[src/rtl/hack_cpu_mc.sv]
// Multi-cycle Hack CPU core with a valid-qualified instruction and data-read interface.
// Latency: one instruction per clock edge; an M-reading instruction waits in WAIT until inM_valid.
// Backpressure: stall is high whenever nothing executes; instruction must stay stable while in WAIT.
module hack_cpu_mc #(
  parameter int WIDTH  = 16,
  parameter int ADDR_W = 15,
  parameter int PC_W   = 15
) (
  input  logic              clk,
  input  logic              reset,
  input  logic [WIDTH-1:0]  instruction,
  input  logic              instr_valid,
  input  logic [WIDTH-1:0]  inM,
  input  logic              inM_valid,
  output logic [WIDTH-1:0]  outM,
  output logic              writeM,
  output logic [ADDR_W-1:0] addressM,
  output logic [PC_W-1:0]   pc,
  output logic              stall,
  output logic [31:0]       retired
);

  typedef enum logic {
    EXEC = 1'b0,
    WAIT = 1'b1
  } state_t;

  state_t            state_q, state_d;
  logic [WIDTH-1:0]  a_q, a_d;
  logic [WIDTH-1:0]  d_q, d_d;
  logic [PC_W-1:0]   pc_q, pc_d;
  logic [31:0]       retired_q, retired_d;

  // Instruction fields; bits [WIDTH-2:13] of a C-instruction carry no meaning.
  logic       is_c;
  logic       sel_m;
  logic       zx, nx, zy, ny, fn, no;
  logic [2:0] dest;
  logic [2:0] jump;

  assign is_c  = instruction[WIDTH-1];
  assign sel_m = instruction[12];
  assign zx    = instruction[11];
  assign nx    = instruction[10];
  assign zy    = instruction[9];
  assign ny    = instruction[8];
  assign fn    = instruction[7];
  assign no    = instruction[6];
  assign dest  = instruction[5:3];
  assign jump  = instruction[2:0];

  logic [WIDTH-1:0] alu_x, alu_y, alu_y_src, alu_raw, alu_out;
  logic             alu_zr, alu_ng, jump_ok;

  // Hack ALU: x is D, y is A or inM; zero/negate each input, add or AND, optionally negate result.
  always_comb begin
    alu_y_src = sel_m ? inM : a_q;
    alu_x     = zx ? '0 : d_q;
    alu_x     = nx ? ~alu_x : alu_x;
    alu_y     = zy ? '0 : alu_y_src;
    alu_y     = ny ? ~alu_y : alu_y;
    alu_raw   = fn ? (alu_x + alu_y) : (alu_x & alu_y);
    alu_out   = no ? ~alu_raw : alu_raw;
    alu_zr    = (alu_out == '0);
    alu_ng    = alu_out[WIDTH-1];
    jump_ok   = (jump[2] & alu_ng) | (jump[1] & alu_zr) | (jump[0] & ~alu_ng & ~alu_zr);
  end

  logic execute;

  // Decide whether the presented instruction retires this cycle; reset suppresses everything.
  always_comb begin
    execute = 1'b0;
    state_d = state_q;
    if (!reset) begin
      case (state_q)
        EXEC: begin
          if (instr_valid) begin
            if (!is_c || !sel_m || inM_valid) begin
              execute = 1'b1;
            end else begin
              state_d = WAIT;
            end
          end
        end
        WAIT: begin
          if (inM_valid) begin
            execute = 1'b1;
            state_d = EXEC;
          end
        end
        default: state_d = EXEC;
      endcase
    end
  end

  // Architectural next state: registers move only on an executing cycle, jumps use pre-update A.
  always_comb begin
    a_d       = a_q;
    d_d       = d_q;
    pc_d      = pc_q;
    retired_d = retired_q;
    if (execute) begin
      if (!is_c) begin
        a_d = {1'b0, instruction[WIDTH-2:0]};
      end else begin
        if (dest[2]) a_d = alu_out;
        if (dest[1]) d_d = alu_out;
      end
      if (is_c && jump_ok) begin
        pc_d = a_q[PC_W-1:0];
      end else begin
        pc_d = pc_q + {{(PC_W-1){1'b0}}, 1'b1};
      end
      retired_d = retired_q + 32'd1;
    end
  end

  // All state, FSM included, with asynchronous reset that also abandons a pending WAIT.
  always_ff @(posedge clk or posedge reset) begin
    if (reset) begin
      state_q   <= EXEC;
      a_q       <= '0;
      d_q       <= '0;
      pc_q      <= '0;
      retired_q <= '0;
    end else begin
      state_q   <= state_d;
      a_q       <= a_d;
      d_q       <= d_d;
      pc_q      <= pc_d;
      retired_q <= retired_d;
    end
  end

  assign outM     = alu_out;
  assign writeM   = execute & is_c & dest[0];
  assign addressM = a_q[ADDR_W-1:0];
  assign pc       = pc_q;
  assign stall    = ~execute;
  assign retired  = retired_q;

endmodule

[config.mk]
export PLATFORM = ihp-sg13g2
export DESIGN_NAME = hack_cpu_mc
export DESIGN_NICKNAME = d
export VERILOG_FILES = /design/src/rtl/hack_cpu_mc.sv
export SDC_FILE = /design/constraint.sdc
export NUM_CORES = 1
export LEC_CHECK = 0
export ABC_AREA = 1
export BUFFER_PORTS_ARGS = -buffer_cell sg13g2_buf_2
export CAP_MARGIN = 20
export CORE_MARGIN = 24
export CORE_UTILIZATION = 30
export DETAILED_ROUTE_END_ITERATION = 8
export SLEW_MARGIN = 30
export SYNTH_ARGS = -nofsm -noshare
export SYNTH_HDL_FRONTEND = slang
export SYNTH_SLANG_ARGS = --single-unit
[constraint.sdc]
create_clock -name clk -period 2.7 [get_ports clk]
set_input_delay 0.135 -clock clk [delete_from_list [all_inputs] [get_ports clk]]
set_output_delay 0.135 -clock clk [all_outputs]
set_load 0.05 [all_outputs]
### Word-level counts from Yosys, hierarchy flattened

Index checks and enable logic that the tools add are counted.

| operators by class | value |
|---|---|
| add/sub/neg operators | 3 |
| reduce and logical (&&, ||, !) cells | 8 |
| bitwise gates (word level) | 16 |
| multiplexer cells | 19 |
| equality and inequality tests | 1 |

Operator list:

| operator | count |
|---|---|
| 16-bit 2-to-1 mux | 9 |
| 16-bit NOT | 3 |
| 32-bit by 1-bit adder with 32-bit output (second input constant) | 1 |
| 16-bit adder | 1 |
| 16-bit AND | 1 |
| 16-bit logical NOT | 1 |
| 15-bit by 1-bit adder with 15-bit output (second input constant) | 1 |
| 15-bit 2-to-1 mux | 1 |
| 1-bit 2-to-1 mux | 7 |
| 1-bit AND | 6 |
| 1-bit NOT | 4 |
| 1-bit case mux with 2 select lines | 2 |
| 3-bit AND reduction | 1 |
| 1-bit logical NOT | 2 |
| 1-bit logical OR | 2 |
| 2-bit != test (second input constant) | 1 |
| 1-bit OR | 2 |
| 2-bit AND reduction | 1 |
| 1-bit logical AND | 1 |

| word-level totals | value |
|---|---|
| word-level logic and storage cells | 52 |
| bits of input ports | 36 |
| register bits | 80 |
| output and inout port bits | 80 |

### Longest topological paths before layout

Gate-level depths: netlist of run 1.

| logic depth | value |
|---|---|
| depth after elaboration | 14 |
| gate-level depth with buffers | 38 |
| gate-level depth less buffers | 35 |

### Least setup slack after synthesis of run 1

Ideal clock, no wire load.

| timing | value |
|---|---|
| kind | register to register |
| start point | register retired_q[0], in the netlist retired[0] |
| end point | register retired_q[31], in the netlist retired[31] |
| data arrival time | 2.585 ns |
| cell stages (with the launch flop) | 32 |
| setup time | 0.129 ns |
| slack | -0.014 ns |
| data required time | 2.571 ns |
| clock period less this slack | 2.714 ns |
| path buffers | 0 |
| cell sequence | dfrbpq_1 > and3_1 > inv_1 > nor2b_1 > inv_1 > nor2_2 > nand3_1 > nor2_2 > nand2_1 > nor2_2 > nand2_2 > nor2_2 > nand2_2 > nor2_2 > nand2_2 > nor2_2 > nand2_2 > nor2_2 > nand2_2 > nor2_2 > nand2_1 > nor2_1 > nand2_1 > nor2_2 > and3_1 > nand2_2 > nor2b_2 > and2_1 > nand2_2 > nor2b_2 > nand2_1 > xnor2_1 |

| on the way | value |
|---|---|
| word-level cells in the longest chain between the ends | 1 |

Ends and longest elaborated chain:

| element | line | text |
|---|---|---|
| from (decl) | 32 | `logic [31:0] retired_q, retired_d;` |
| from (signal assigned) | 132 | `retired_q <= retired_d;` |
| 32-bit by 1-bit adder with 32-bit output | 115 | `retired_d = retired_q + 32'd1;` |

Every way passes these cells.
A chain may end at the register's enable or synchronous reset.

### Worst setup path after layout of run 1

| timing | value |
|---|---|
| start point | register a_q[2] |
| end point | register pc_q[9], in the netlist pc[9] |

| on the way | value |
|---|---|
| word-level cells in the longest chain between the ends | 14 |
| elaborated cells between the ends (all ways) | 20 |
| classes of those cells | add/sub (1); mux (6); bitwise (11); reduce/logical (2) |

Ends and longest elaborated chain:

| element | line | text |
|---|---|---|
| from (decl) | 29 | `logic [WIDTH-1:0] a_q, a_d;` |
| from (signal assigned) | 123 | `a_q <= '0;` |
| from (signal assigned) | 129 | `a_q <= a_d;` |
| 16-bit 2-to-1 mux * | 57 | `alu_y_src = sel_m ? inM : a_q;` |
| 16-bit 2-to-1 mux * | 60 | `alu_y = zy ? '0 : alu_y_src;` |
| 16-bit NOT | 61 | `alu_y = ny ? ~alu_y : alu_y;` |
| 16-bit 2-to-1 mux * | 61 |  |
| 16-bit adder or 16-bit AND (tied branches) | 62 | `alu_raw = fn ? (alu_x + alu_y) : (alu_x & alu_y);` |
| 16-bit 2-to-1 mux * | 62 |  |
| 16-bit NOT | 63 | `alu_out = no ? ~alu_raw : alu_raw;` |
| 16-bit 2-to-1 mux * | 63 |  |
| 16-bit logical NOT or 1-bit NOT (tied branches) | 64, 66 |  |
| 1-bit AND or 1-bit NOT (tied branches) | 66 | `jump_ok = (jump[2] & alu_ng) \| (jump[1] & alu_zr) \| (jump[0] & ~alu_ng & ~alu_zr);` |
| 1-bit OR or 1-bit AND (tied branches) | 66 |  |
| 1-bit OR * | 66 |  |
| 1-bit logical AND * | 110 | `if (is_c && jump_ok) begin` |
| 15-bit 2-to-1 mux * | 110 |  |
| to (signal assigned) | 131 | `pc_q <= pc_d;` |
| to (decl) | 31 | `logic [PC_W-1:0] pc_q, pc_d;` |

Every way passes the cells marked *; elsewhere a longest branch is shown, timed or not.

==> run_results.csv, run 1 <==
group,metric,value,unit
outcome,status,"finished, violations left",
outcome,violations_in_the_final_reports,"fanout limit",
setup_path,start_kind,"flop",
yosys,ys_ff_latch,80,
routing,wl_per_cell,26.5,um
cts,worstSkewPairLatency,0.31,ns
global_routing,globalRouteTotalUtil,6.00,%
routing,detailed_routing_iteration_count_for_the_pre_antenna_repair_pass,5,
cts,clock_sinks,80,
floorplan,start_util,31.0,%
power,power.share.clock,22.3,%
place,io_buffer_count,115,
setup_path,rr_startpoint,"a_q[2]",
timing,rsz0062_at_grt,"true",
floorplan,fp.dieW,231,um
yosys,synthesis.instances,740,
timing,worst_slew_pin_slew,0.409,ns
global_routing,antenna_found_initial,0,
setup_path,worst_ep_required_time,2.89,ns
setup_path,critical_path.max_stage_delay,0.19,ns
setup_path,timing.reg2reg.setup_slack,0.09,ns
power,share_comb_of_total_power,39.2,%
yosys,yosysWarningCount,1,
timing,maxSlewHeadroom,83.7,%
place,gp_routability_congestion,0.525,
finish,stdcell_count,927,
timing,fanout_violations,1,
routing,route.vias.total,5336,
setup_path,worst_setup_path_end_kind,"flop",
timing,timing_hold_violations_final,0,
yosys,synth.cell_area,10100,um2
power,p_leak,1.32,uW
routing,drt-vias-per-instance,5.76,
global_routing,global_route.overflow_total,0,
floorplan,tapcell.inserted,0,
cts,total_cts_buffers,17,
yosys,yosysSeqAreaShare,39.0,%
run,cap_viol_max_count,0,
timing,holdWs,0.0448,ns
timing,maximum_frequency_from_static_timing_analysis,383,MHz
setup_path,rr_endpoint,"pc[9]",
cts,htree_levels,4,
setup_path,timing.critical_path.fanout_max,7,
floorplan,core,32500,um2
setup_path,path_common_cell,"sg13g2_nand2_2",
min_path,hp-class,"in2reg",
power,power-per-cell-area,465,nW/um2
finish,finalNetCount,965,
finish,area_growth,22.6,%
routing,drt.antenna.violating_nets,0,
power,power.net_switching,2030,uW
timing,finalClockSkew,0.0122,ns
cts,clk_root_buffer_cell,"sg13g2_buf_8",
power,seq_pwr_share,38.5,%
global_routing,grt_first_pass_wirelength,36.0,mm
global_routing,number_of_global_route_vias_before_repair,5175,
setup_path,slowest_stage,"sg13g2_dfrbpq_2",
floorplan,die_area,53400,um2
timing,layout_worst_path_cycle_share,96.8,%
yosys,syn-num-nets,776,
routing,drc,0,
routing,routed_wirelength,24.6,mm
finish,final_layout_size_suffix_gt1_share,24.2,%
cts,cts-root-to-sink-buffers,2,
cts,tritoncts,"done",
setup_path,worst-r2r-cell-count,29,
routing,drtIter0Drc,248,
setup_path,critical_path.endpoint,"pc[9]",
setup_path,timing.critical_path.from,"a_q[2]",
timing,final-setup-viol-count,0,
floorplan,site_row_count,47,
setup_path,worstPathArrival,2.80,ns
power,p_sw_share,35.5,%
cts,cts.reportedPaths.clkPinSlew,0.03,ns
power,int_power,3700,uW
place,detailedPlacementHpwl,20.3,mm
timing,timing.final.crit_period,2.61,ns
setup_path,setup.worst_path.class,"reg2reg",
finish,antenna_cells_inserted,0,
yosys,synth.lib_cells_used.distinct,29,
floorplan,io_pins,116,
power,peakVddDrop,0.00669,V
yosys,avg_inst_size_synth,13.6,um2
place,dpl.cell_count,877,
global_routing,grt_max_degree,17,
floorplan,chipHeight,231,um
timing,final-max-slew-violation-count,0,
==> worst max-delay path: cells and delay by family (launching register included) <==
| kind | cells | cell delay (ns) |
|---|---|---|
| xor gates and xnor gates | 3 | 0.43 |
| DFF | 1 | 0.19 |
| AOI/OAI and AO/OA | 1 | 0.09 |
| buffers and inverters | 4 | 0.34 |
| and+or+nand+nor | 21 | 1.45 |
==> cell usage in the layout, fill, tap and decap left out, types with 48 or more instances in the layout <==
cell,n
sg13g2_a21oi_1,48
sg13g2_buf_1,97
sg13g2_buf_2,116
sg13g2_dfrbpq_1,75
sg13g2_inv_1,74
sg13g2_nand2_1,118
sg13g2_nand2_2,53
sg13g2_nand3_1,57
sg13g2_nor2_1,50
sg13g2_xnor2_1,87
==> cell families (layout without fill, tap and decap cells) <==
| group | count (synthesis) | in the layout | synth area share [%] |
|---|---|---|---|
| buf+inv | 129 | 316 | 8.80 |
| xor+xnor | 97 | 97 | 14.0 |
| flops | 80 | 80 | 39.0 |
| compound gates | 94 | 94 | 8.78 |
| mux | 8 | 8 | 1.44 |
| simple gates | 332 | 332 | 28.0 |
==> cell usage after synthesis <==
cell type,count,area share [%]
sg13g2_a21o_1,2,0.25
sg13g2_a21oi_1,48,4.3
sg13g2_a22oi_1,13,1.4
sg13g2_and2_1,4,0.36
sg13g2_and3_1,5,0.63
sg13g2_buf_1,37,2.7
sg13g2_buf_2,6,0.54
sg13g2_buf_4,3,0.43
sg13g2_buf_8,3,0.70
sg13g2_dfrbpq_1,80,39
sg13g2_inv_1,77,4.2
sg13g2_inv_2,1,0.072
sg13g2_inv_4,2,0.22
sg13g2_mux2_1,8,1.4
sg13g2_nand2_1,131,9.5
sg13g2_nand2_2,40,4.3
sg13g2_nand2b_1,6,0.54
sg13g2_nand3_1,57,5.1
sg13g2_nand3b_1,4,0.51
sg13g2_nand4_1,2,0.22
sg13g2_nor2_1,54,3.9
sg13g2_nor2_2,12,1.3
sg13g2_nor2b_1,8,0.72
sg13g2_nor2b_2,3,0.38
sg13g2_nor3_1,5,0.45
sg13g2_o21ai_1,31,2.8
sg13g2_or2_1,1,0.090
sg13g2_xnor2_1,87,13
sg13g2_xor2_1,10,1.4
==> registers in the layout, summed over array words and instances, names as in the netlist <==
signal	cells
retired	32
a_q	16
d_q	16
pc	15
state_q	1
==> per-stage QoR <==
step / total power [uW] / setup slack, ns / setup TNS (ns) / util [%] / cell area [um2]
floorplan: 3750 / 0.00433 / 0 / - / 10100
global placement: 4360 / 0.0526 / 0 / 34.5 / 11200
detailed placement: 4380 / -0.00865 / -0.0203 / 34.5 / 11200
CTS: 5680 / 0.00468 / 0 / 36.9 / 12000
global route: 6040 / -0.182 / -2.28 / 38.0 / 12300
finish: 5740 / 0.0863 / 0 / 38.0 / 12300
==> repair_timing <==
item | 4_1_cts | 5_1_grt
pin swaps | 0 | 33
hold endpoints to repair | 1 | 0
hold buffers | 1 | 0
endpoints found under the setup margin | 2 | 23
setup buffers | 1 | 31
resized for setup | 0 | 36
==> layout make-up <==
cell class	count	area [um2]
inverters	80	457
flip-flops and latches	80	3930
multi-input cells	531	5330
repair buffers	219	1870
fillers	2129	20200
clock buffers	17	749
==> metal layers <==
metal / wire [um] / GRT usage (%)
Metal4: 880 / 0.185
Metal5: 0 / 0
Metal3: 10700 / 9.49
Metal2: 13000 / 14.9
==> power by group through the flow <==
stage	Combinational, uW	Sequential (uW)	Clock, uW
5_1_grt	2450	2240	1350
2_1_floorplan	1310	2440	0
6_report	2250	2210	1280
3_3_place_gp	2150	2210	0
4_1_cts	2170	2210	1300
3_5_place_dp	2160	2220	0
==> worst min-delay path by stage <==
stage	from	slack (ns)	endpoint	cells after the start
6_report	instruction[5]	0.04	a_q[5]	3
5_1_grt	instruction[5]	0.03	a_q[5]	3
4_1_cts	instr_valid	0.03	state_q	3
3_5_place_dp	retired[31]	0.27	retired[31]	1
3_3_place_gp	retired[31]	0.27	retired[31]	1
2_1_floorplan	reset	0.21	state_q	1
No activity file was read; power rests on OpenSTA's default activity.
==> run 2: changes to the inputs <==
Settings changed: ABC_AREA 1 to default.
==> run_results.csv, run 2 <==
group,metric,value,unit
outcome,status,"finished, violations left",
outcome,violations_in_the_final_reports,"fanout limit, setup timing",
power,p_leak,1.57,uW
timing,maxSlewHeadroom,88.3,%
cts,htree_levels,4,
finish,layout.core_utilization,39.4,%
floorplan,core,39200,um2
power,int_power,4280,uW
cts,cts.reportedPaths.clkPinSlew,0.03,ns
yosys,synth.top_cells.by_area,"sg13g2_dfrbpq_1 33%, sg13g2_xnor2_1 9.7%, sg13g2_mux2_1 7.3%",
finish,antenna_cells_inserted,0,
setup_path,worst_ep_required_time,2.86,ns
power,share_comb_of_total_power,47.4,%
setup_path,worstPathArrival,3.00,ns
floorplan,start_util,30.5,%
finish,area_growth,29.4,%
cts,total_cts_buffers,17,
power,p_sw_share,35.9,%
floorplan,fp.dieW,247,um
global_routing,grt_busiest_layer,"Metal2",
cts,worstSkewPairLatency,0.30,ns
power,power-per-cell-area,433,nW/um2
timing,finalClockSkew,0.00468,ns
yosys,yosysWarningCount,1,
finish,regArea,3920,um2
cts,clk_root_buffer_cell,"sg13g2_buf_8",
run,cap_viol_max_count,0,
yosys,syn-num-nets,882,
timing,fanout_violations,1,
floorplan,die_area,61200,um2
setup_path,start_kind,"flop",
setup_path,timing.critical_path.fanout_max,7,
timing,timing.final.crit_period,2.83,ns
routing,drtIter0Drc,412,
global_routing,metal2_usage,18.2,%
power,seq_pwr_share,33.3,%
routing,route.vias.total,6995,
place,detailedPlacementHpwl,26.0,mm
yosys,yosysSeqAreaShare,32.8,%
finish,number_of_fill_cells_in_the_layout,2519,
yosys,synthFlopType,"sg13g2_dfrbpq_1",
place,dpl.cell_count,1130,
timing,final-setup-viol-count,16,
finish,finalNetCount,1218,
timing,final-max-slew-violation-count,0,
cts,cts-root-to-sink-buffers,2,
place,gp_routability_congestion,0.509,
global_routing,antenna_found_initial,0,
global_routing,grt_max_degree,17,
power,power.share.clock,19.3,%
routing,detailed_routing_iteration_count_for_the_pre_antenna_repair_pass,4,
finish,mostFrequentLayoutCells,"229 x sg13g2_buf_1, 141 x sg13g2_buf_2, 80 x sg13g2_xnor2_1, 80 x sg13g2_dfrbpq_1, 75 x sg13g2_nand2_1",
timing,maximum_frequency_from_static_timing_analysis,353,MHz
power,peakVddDrop,0.00776,V
routing,drt.antenna.violating_nets,0,
cts,tritoncts,"done",
global_routing,grt_first_pass_wirelength,49.0,mm
setup_path,worst_setup_path_end_kind,"flop",
timing,layout_worst_path_cycle_share,105,%
yosys,synth.lib_cells_used.distinct,39,
routing,wl_per_cell,27.1,um
finish,largest_register_ffs,32,
min_path,hp-class,"in2reg",
finish,total_area_of_multi_input_combinational_cells,7070,um2
setup_path,setup.worst_path.class,"reg2reg",
timing,rsz0062_at_grt,"true",
global_routing,globalRouteTotalUtil,6.93,%
timing,setup-tns-final,-1.58,ns
power,power.net_switching,2400,uW
floorplan,tapcell.inserted,0,
place,io_buffer_count,115,
timing,worst_slew_pin_slew,0.294,ns
floorplan,site_row_count,52,
yosys,yosys-top-cells-count,"80 x sg13g2_dfrbpq_1, 80 x sg13g2_xnor2_1, 76 x sg13g2_nand2_1",
floorplan,io_pins,116,
routing,drt-vias-per-instance,5.93,
finish,final_common_cell,"sg13g2_buf_1",
finish,stdcell_count,1180,
cts,clock_sinks,80,
yosys,synthDominantAreaCellType,"sg13g2_dfrbpq_1",
yosys,synth.top_cell.area_share,32.8,%
global_routing,global_route.overflow_total,0,
yosys,avg_inst_size_synth,14.1,um2
yosys,synthesis.instances,846,
timing,postLayoutSetupSlackWorst,-0.131,ns
global_routing,metal3_usage,10.4,%
yosys,ys_ff_latch,80,
finish,final_layout_size_suffix_gt1_share,17.9,%
routing,drc,0,
global_routing,grt_util_metal4,0,%
global_routing,number_of_global_route_vias_before_repair,7071,
timing,timing_hold_violations_final,0,
yosys,synth.cell_area,11900,um2
floorplan,chipHeight,247,um
routing,routed_wirelength,32.0,mm
## run 2: kinds of logic (layout without fill, tap and decap cells)
kind of cell,count (synthesis),in the layout,synth area share (%)
xor+xnor,91,91,11.1
mux,48,48,7.30
flops,80,80,32.8
simple gates,327,327,25.0
compound gates,172,172,14.9
buf+inv,128,462,8.82
## run 2: worst paths after layout
kind	startpoint	end	slack (ns)	cells after the start
worst min register to register	retired[31]	retired[31]	0.28	1
worst min-delay path	instr_valid	state_q	0.04	3
worst max-delay path	d_q[3]	pc[9]	-0.13	21
max in group asynchronous	reset	pc[9]	1.78	5
min in group asynchronous	reset	pc[13]	0.27	3
worst max register to register	d_q[3]	pc[9]	-0.13	21
## run 2: routing by layer
metal,part of all wire [%],wire length (um)
Metal5,0.26,83
Metal4,3.7,1200
Metal3,41,13200
Metal2,55,17500
## run 2: timing repair
action,4_1_cts,5_1_grt
hold endpoints to repair,1,0
setup endpoints to repair,17,25
setup buffers,46,5
hold buffers,1,0
resized for setup,26,18
pin swaps,35,13
## run 2: layout make-up
class	instances	share of cell area, %
clock buffers	17	4.85
inverters	58	2.08
multi-input cells	638	45.8
flip-flops and latches	80	25.4
repair buffers	387	21.9
## run 2: critical path: stages (launching register included)
cell and delay [ns]:
sg13g2_dfrbpq_1 0.18, sg13g2_nor2b_2 0.11, sg13g2_xnor2_1 0.10, sg13g2_buf_2 0.14, sg13g2_buf_8 0.09, sg13g2_nor2_2 0.03, sg13g2_o21ai_1 0.17, sg13g2_nand4_1 0.15
sg13g2_a21o_1 0.17, sg13g2_a22oi_1 0.14, sg13g2_buf_1 0.12, sg13g2_buf_2 0.09, sg13g2_nor2_1 0.05, sg13g2_nor4_2 0.15, sg13g2_a22oi_1 0.11, sg13g2_xnor2_1 0.16
sg13g2_and3_1 0.12, sg13g2_nor4_2 0.18, sg13g2_buf_8 0.14, sg13g2_buf_16 0.08, sg13g2_mux2_1 0.16, sg13g2_a22oi_1 0.07
## run 2: metrics by stage
step,power (uW),cell area (um2),hold slack (ns),worst slack [ns]
after global routing,7040,15400,0.0335,-0.371
after detailed placement,5090,14100,0.272,-0.278
final,6680,15400,0.0387,-0.131
after floorplan,4140,11900,0.214,-0.213
after CTS,6610,15400,0.0158,-0.0688
after global placement,5050,14100,0.269,-0.244
## run 2: power groups by stage
| stage | clock, uW | combinational, uW | sequential [uW] |
|---|---|---|---|
| floorplan | 0 | 1720 | 2430 |
| global placement | 0 | 2810 | 2230 |
| detailed placement | 0 | 2850 | 2240 |
| CTS | 1310 | 3070 | 2230 |
| global route | 1360 | 3420 | 2250 |
| finish | 1290 | 3170 | 2220 |
==> run 3: changes to the inputs <==
Settings changed: PLACE_DENSITY from default to 0.5.
==> run_results.csv, run 3 (synthesis results as in run 2) <==
group,metric,value,unit
routing,drt.antenna.violating_nets,0,
global_routing,grt_max_degree,17,
finish,total_area_of_multi_input_combinational_cells,7050,um2
run,cap_viol_max_count,0,
finish,finalNetCount,1233,
timing,holdWs,0.0379,ns
routing,drt-vias-per-instance,5.77,
setup_path,timing.critical_path.fanout_max,7,
global_routing,grt_first_pass_wirelength,48.4,mm
power,p_leak,1.55,uW
power,power-per-cell-area,426,nW/um2
floorplan,core,39200,um2
timing,timing_hold_violations_final,0,
timing,rsz0062_at_grt,"true",
cts,total_cts_buffers,17,
timing,maxSlewHeadroom,82.8,%
global_routing,number_of_global_route_vias_before_repair,7000,
timing,finalClockSkew,0.0207,ns
routing,routed_wirelength,32.2,mm
finish,number_of_fill_cells_in_the_layout,2562,
routing,detailed_routing_iteration_count_for_the_pre_antenna_repair_pass,4,
timing,final-max-slew-violation-count,0,
floorplan,fp.dieW,247,um
place,dpl.cell_count,1154,
routing,drtIter0Drc,289,
setup_path,setup.worst_path.class,"reg2reg",
timing,maximum_frequency_from_static_timing_analysis,349,MHz
timing,final-setup-viol-count,16,
setup_path,worst_ep_required_time,2.87,ns
finish,area_growth,30.5,%
power,peakVddDrop,0.00740,V
min_path,hp-class,"in2reg",
setup_path,start_kind,"flop",
setup_path,crit_chain,"nor2b_2 > xnor2_1 > buf_2 > buf_1 > a221oi_1 > o21ai_1 > buf_1 > buf_2 > and3_1 > o21ai_1 > a21o_1 > a221oi_1 > xnor2_1 > inv_1 > nor3_2 > and4_1 > a21oi_2 > nor4_2 > buf_8 > buf_16 > mux2_1 > a22oi_1",
floorplan,tapcell.inserted,0,
global_routing,antenna_found_initial,0,
outcome,violations_in_the_final_reports,"fanout limit, setup timing",
timing,fanout_violations,1,
finish,final_layout_size_suffix_gt1_share,17.9,%
setup_path,critical_path.max_stage_delay,0.19,ns
cts,cts.reportedPaths.clkPinSlew,0.03,ns
finish,largest_register_ffs,32,
finish,mostFrequentLayoutCells,"242 x sg13g2_buf_1, 137 x sg13g2_buf_2, 80 x sg13g2_xnor2_1",
place,gp_routability_congestion,0.518,
timing,worst_slew_pin_slew,0.430,ns
cts,clock_sinks,80,
floorplan,die_area,61200,um2
setup_path,worst_setup_path_end_kind,"flop",
timing,layout_worst_path_cycle_share,106,%
floorplan,start_util,30.5,%
setup_path,worstPathArrival,3.03,ns
place,io_buffer_count,115,
cts,clk_root_buffer_cell,"sg13g2_buf_8",
routing,wl_per_cell,26.9,um
global_routing,globalRouteTotalUtil,6.88,%
setup_path,slowest_stage,"sg13g2_dfrbpq_2",
floorplan,site_row_count,52,
cts,tritoncts,"done",
finish,stdcell_count,1195,
global_routing,global_route.overflow_total,0,
routing,route.vias.total,6892,
timing,timing.final.crit_period,2.87,ns
finish,regArea,3920,um2
finish,final_common_cell,"sg13g2_buf_1",
cts,worstSkewPairLatency,0.31,ns
timing,postLayoutSetupSlackWorst,-0.166,ns
routing,drc,0,
place,detailedPlacementHpwl,26.6,mm
floorplan,io_pins,116,
cts,htree_levels,4,
floorplan,chipHeight,247,um
outcome,status,"finished, violations left",
cts,cts-root-to-sink-buffers,2,
finish,antenna_cells_inserted,0,
## run 3: changes by cell type in the layout (fill, tap and decap cells not counted), sizes merged
| cell | change |
|---|---|
| buf | +15 |
## run 3: where the power goes
group          switching [uW]  total, uW  internal, uW
logic                    1790       3120          1330
clock network             408       1300           887
registers                 165       2220          2060
total                    2360       6640          4270
## run 3: what timing repair did
action                                 CTS  global route
pin swaps                               16            27
setup buffers                            7            22
setup endpoints to repair               19            31
hold buffers                             1             0
endpoints found under the hold margin    1             0
gates resized for setup                 16            24
## run 3: worst paths after layout
kind,slack (ns),startpoint,depth (start not counted),endpoint
min in group asynchronous,0.19,reset,2,retired[6]
worst max register to register,-0.17,d_q[3],22,pc[6]
worst max-delay path,-0.17,d_q[3],22,pc[6]
max in group asynchronous,1.70,reset,5,retired[30]
worst min-delay path,0.04,instr_valid,3,state_q
worst min register to register,0.28,retired[31],1,retired[31]
## run 3: layout make-up
type	count	area share, %
clock buffer	17	4.81
sequential	80	25.2
multi-input combinational	638	45.3
inverter	58	2.06
timing repair buffer	402	22.7
## run 3: critical path: cells and delay by family, from the launching register on
| kind | cells | cell delay, ns |
|---|---|---|
| AOI/OAI and AO/OA | 7 | 0.77 |
| buffers and inverters | 7 | 0.69 |
| and+or+nand+nor | 5 | 0.65 |
| xor gates and xnor gates | 2 | 0.27 |
| DFF | 1 | 0.19 |
| muxes | 1 | 0.15 |
## run 3: metrics by stage
| stage | instance area (um2) | TNS (ns) | utilization [%] | power, uW | setup WS, ns |
|---|---|---|---|---|---|
| after floorplan | 11900 | -2.82 | - | 4140 | -0.213 |
| after global placement | 14400 | -3.14 | 36.7 | 5130 | -0.247 |
| after detailed placement | 14400 | -3.64 | 36.7 | 5140 | -0.291 |
| after CTS | 15300 | -2.38 | 39.1 | 6540 | -0.189 |
| after global routing | 15600 | -5.72 | 39.8 | 7030 | -0.406 |
| final | 15600 | -1.89 | 39.8 | 6640 | -0.166 |
## run 3: layer usage
metal   vias to the layer above  wire, um  GRT usage, %
Metal4                        0      1040         0.183
Metal2                     3127     17100          17.0
Metal1                     3625         -             -
Metal3                      140     14000          11.0
Metal5                        -         0             0
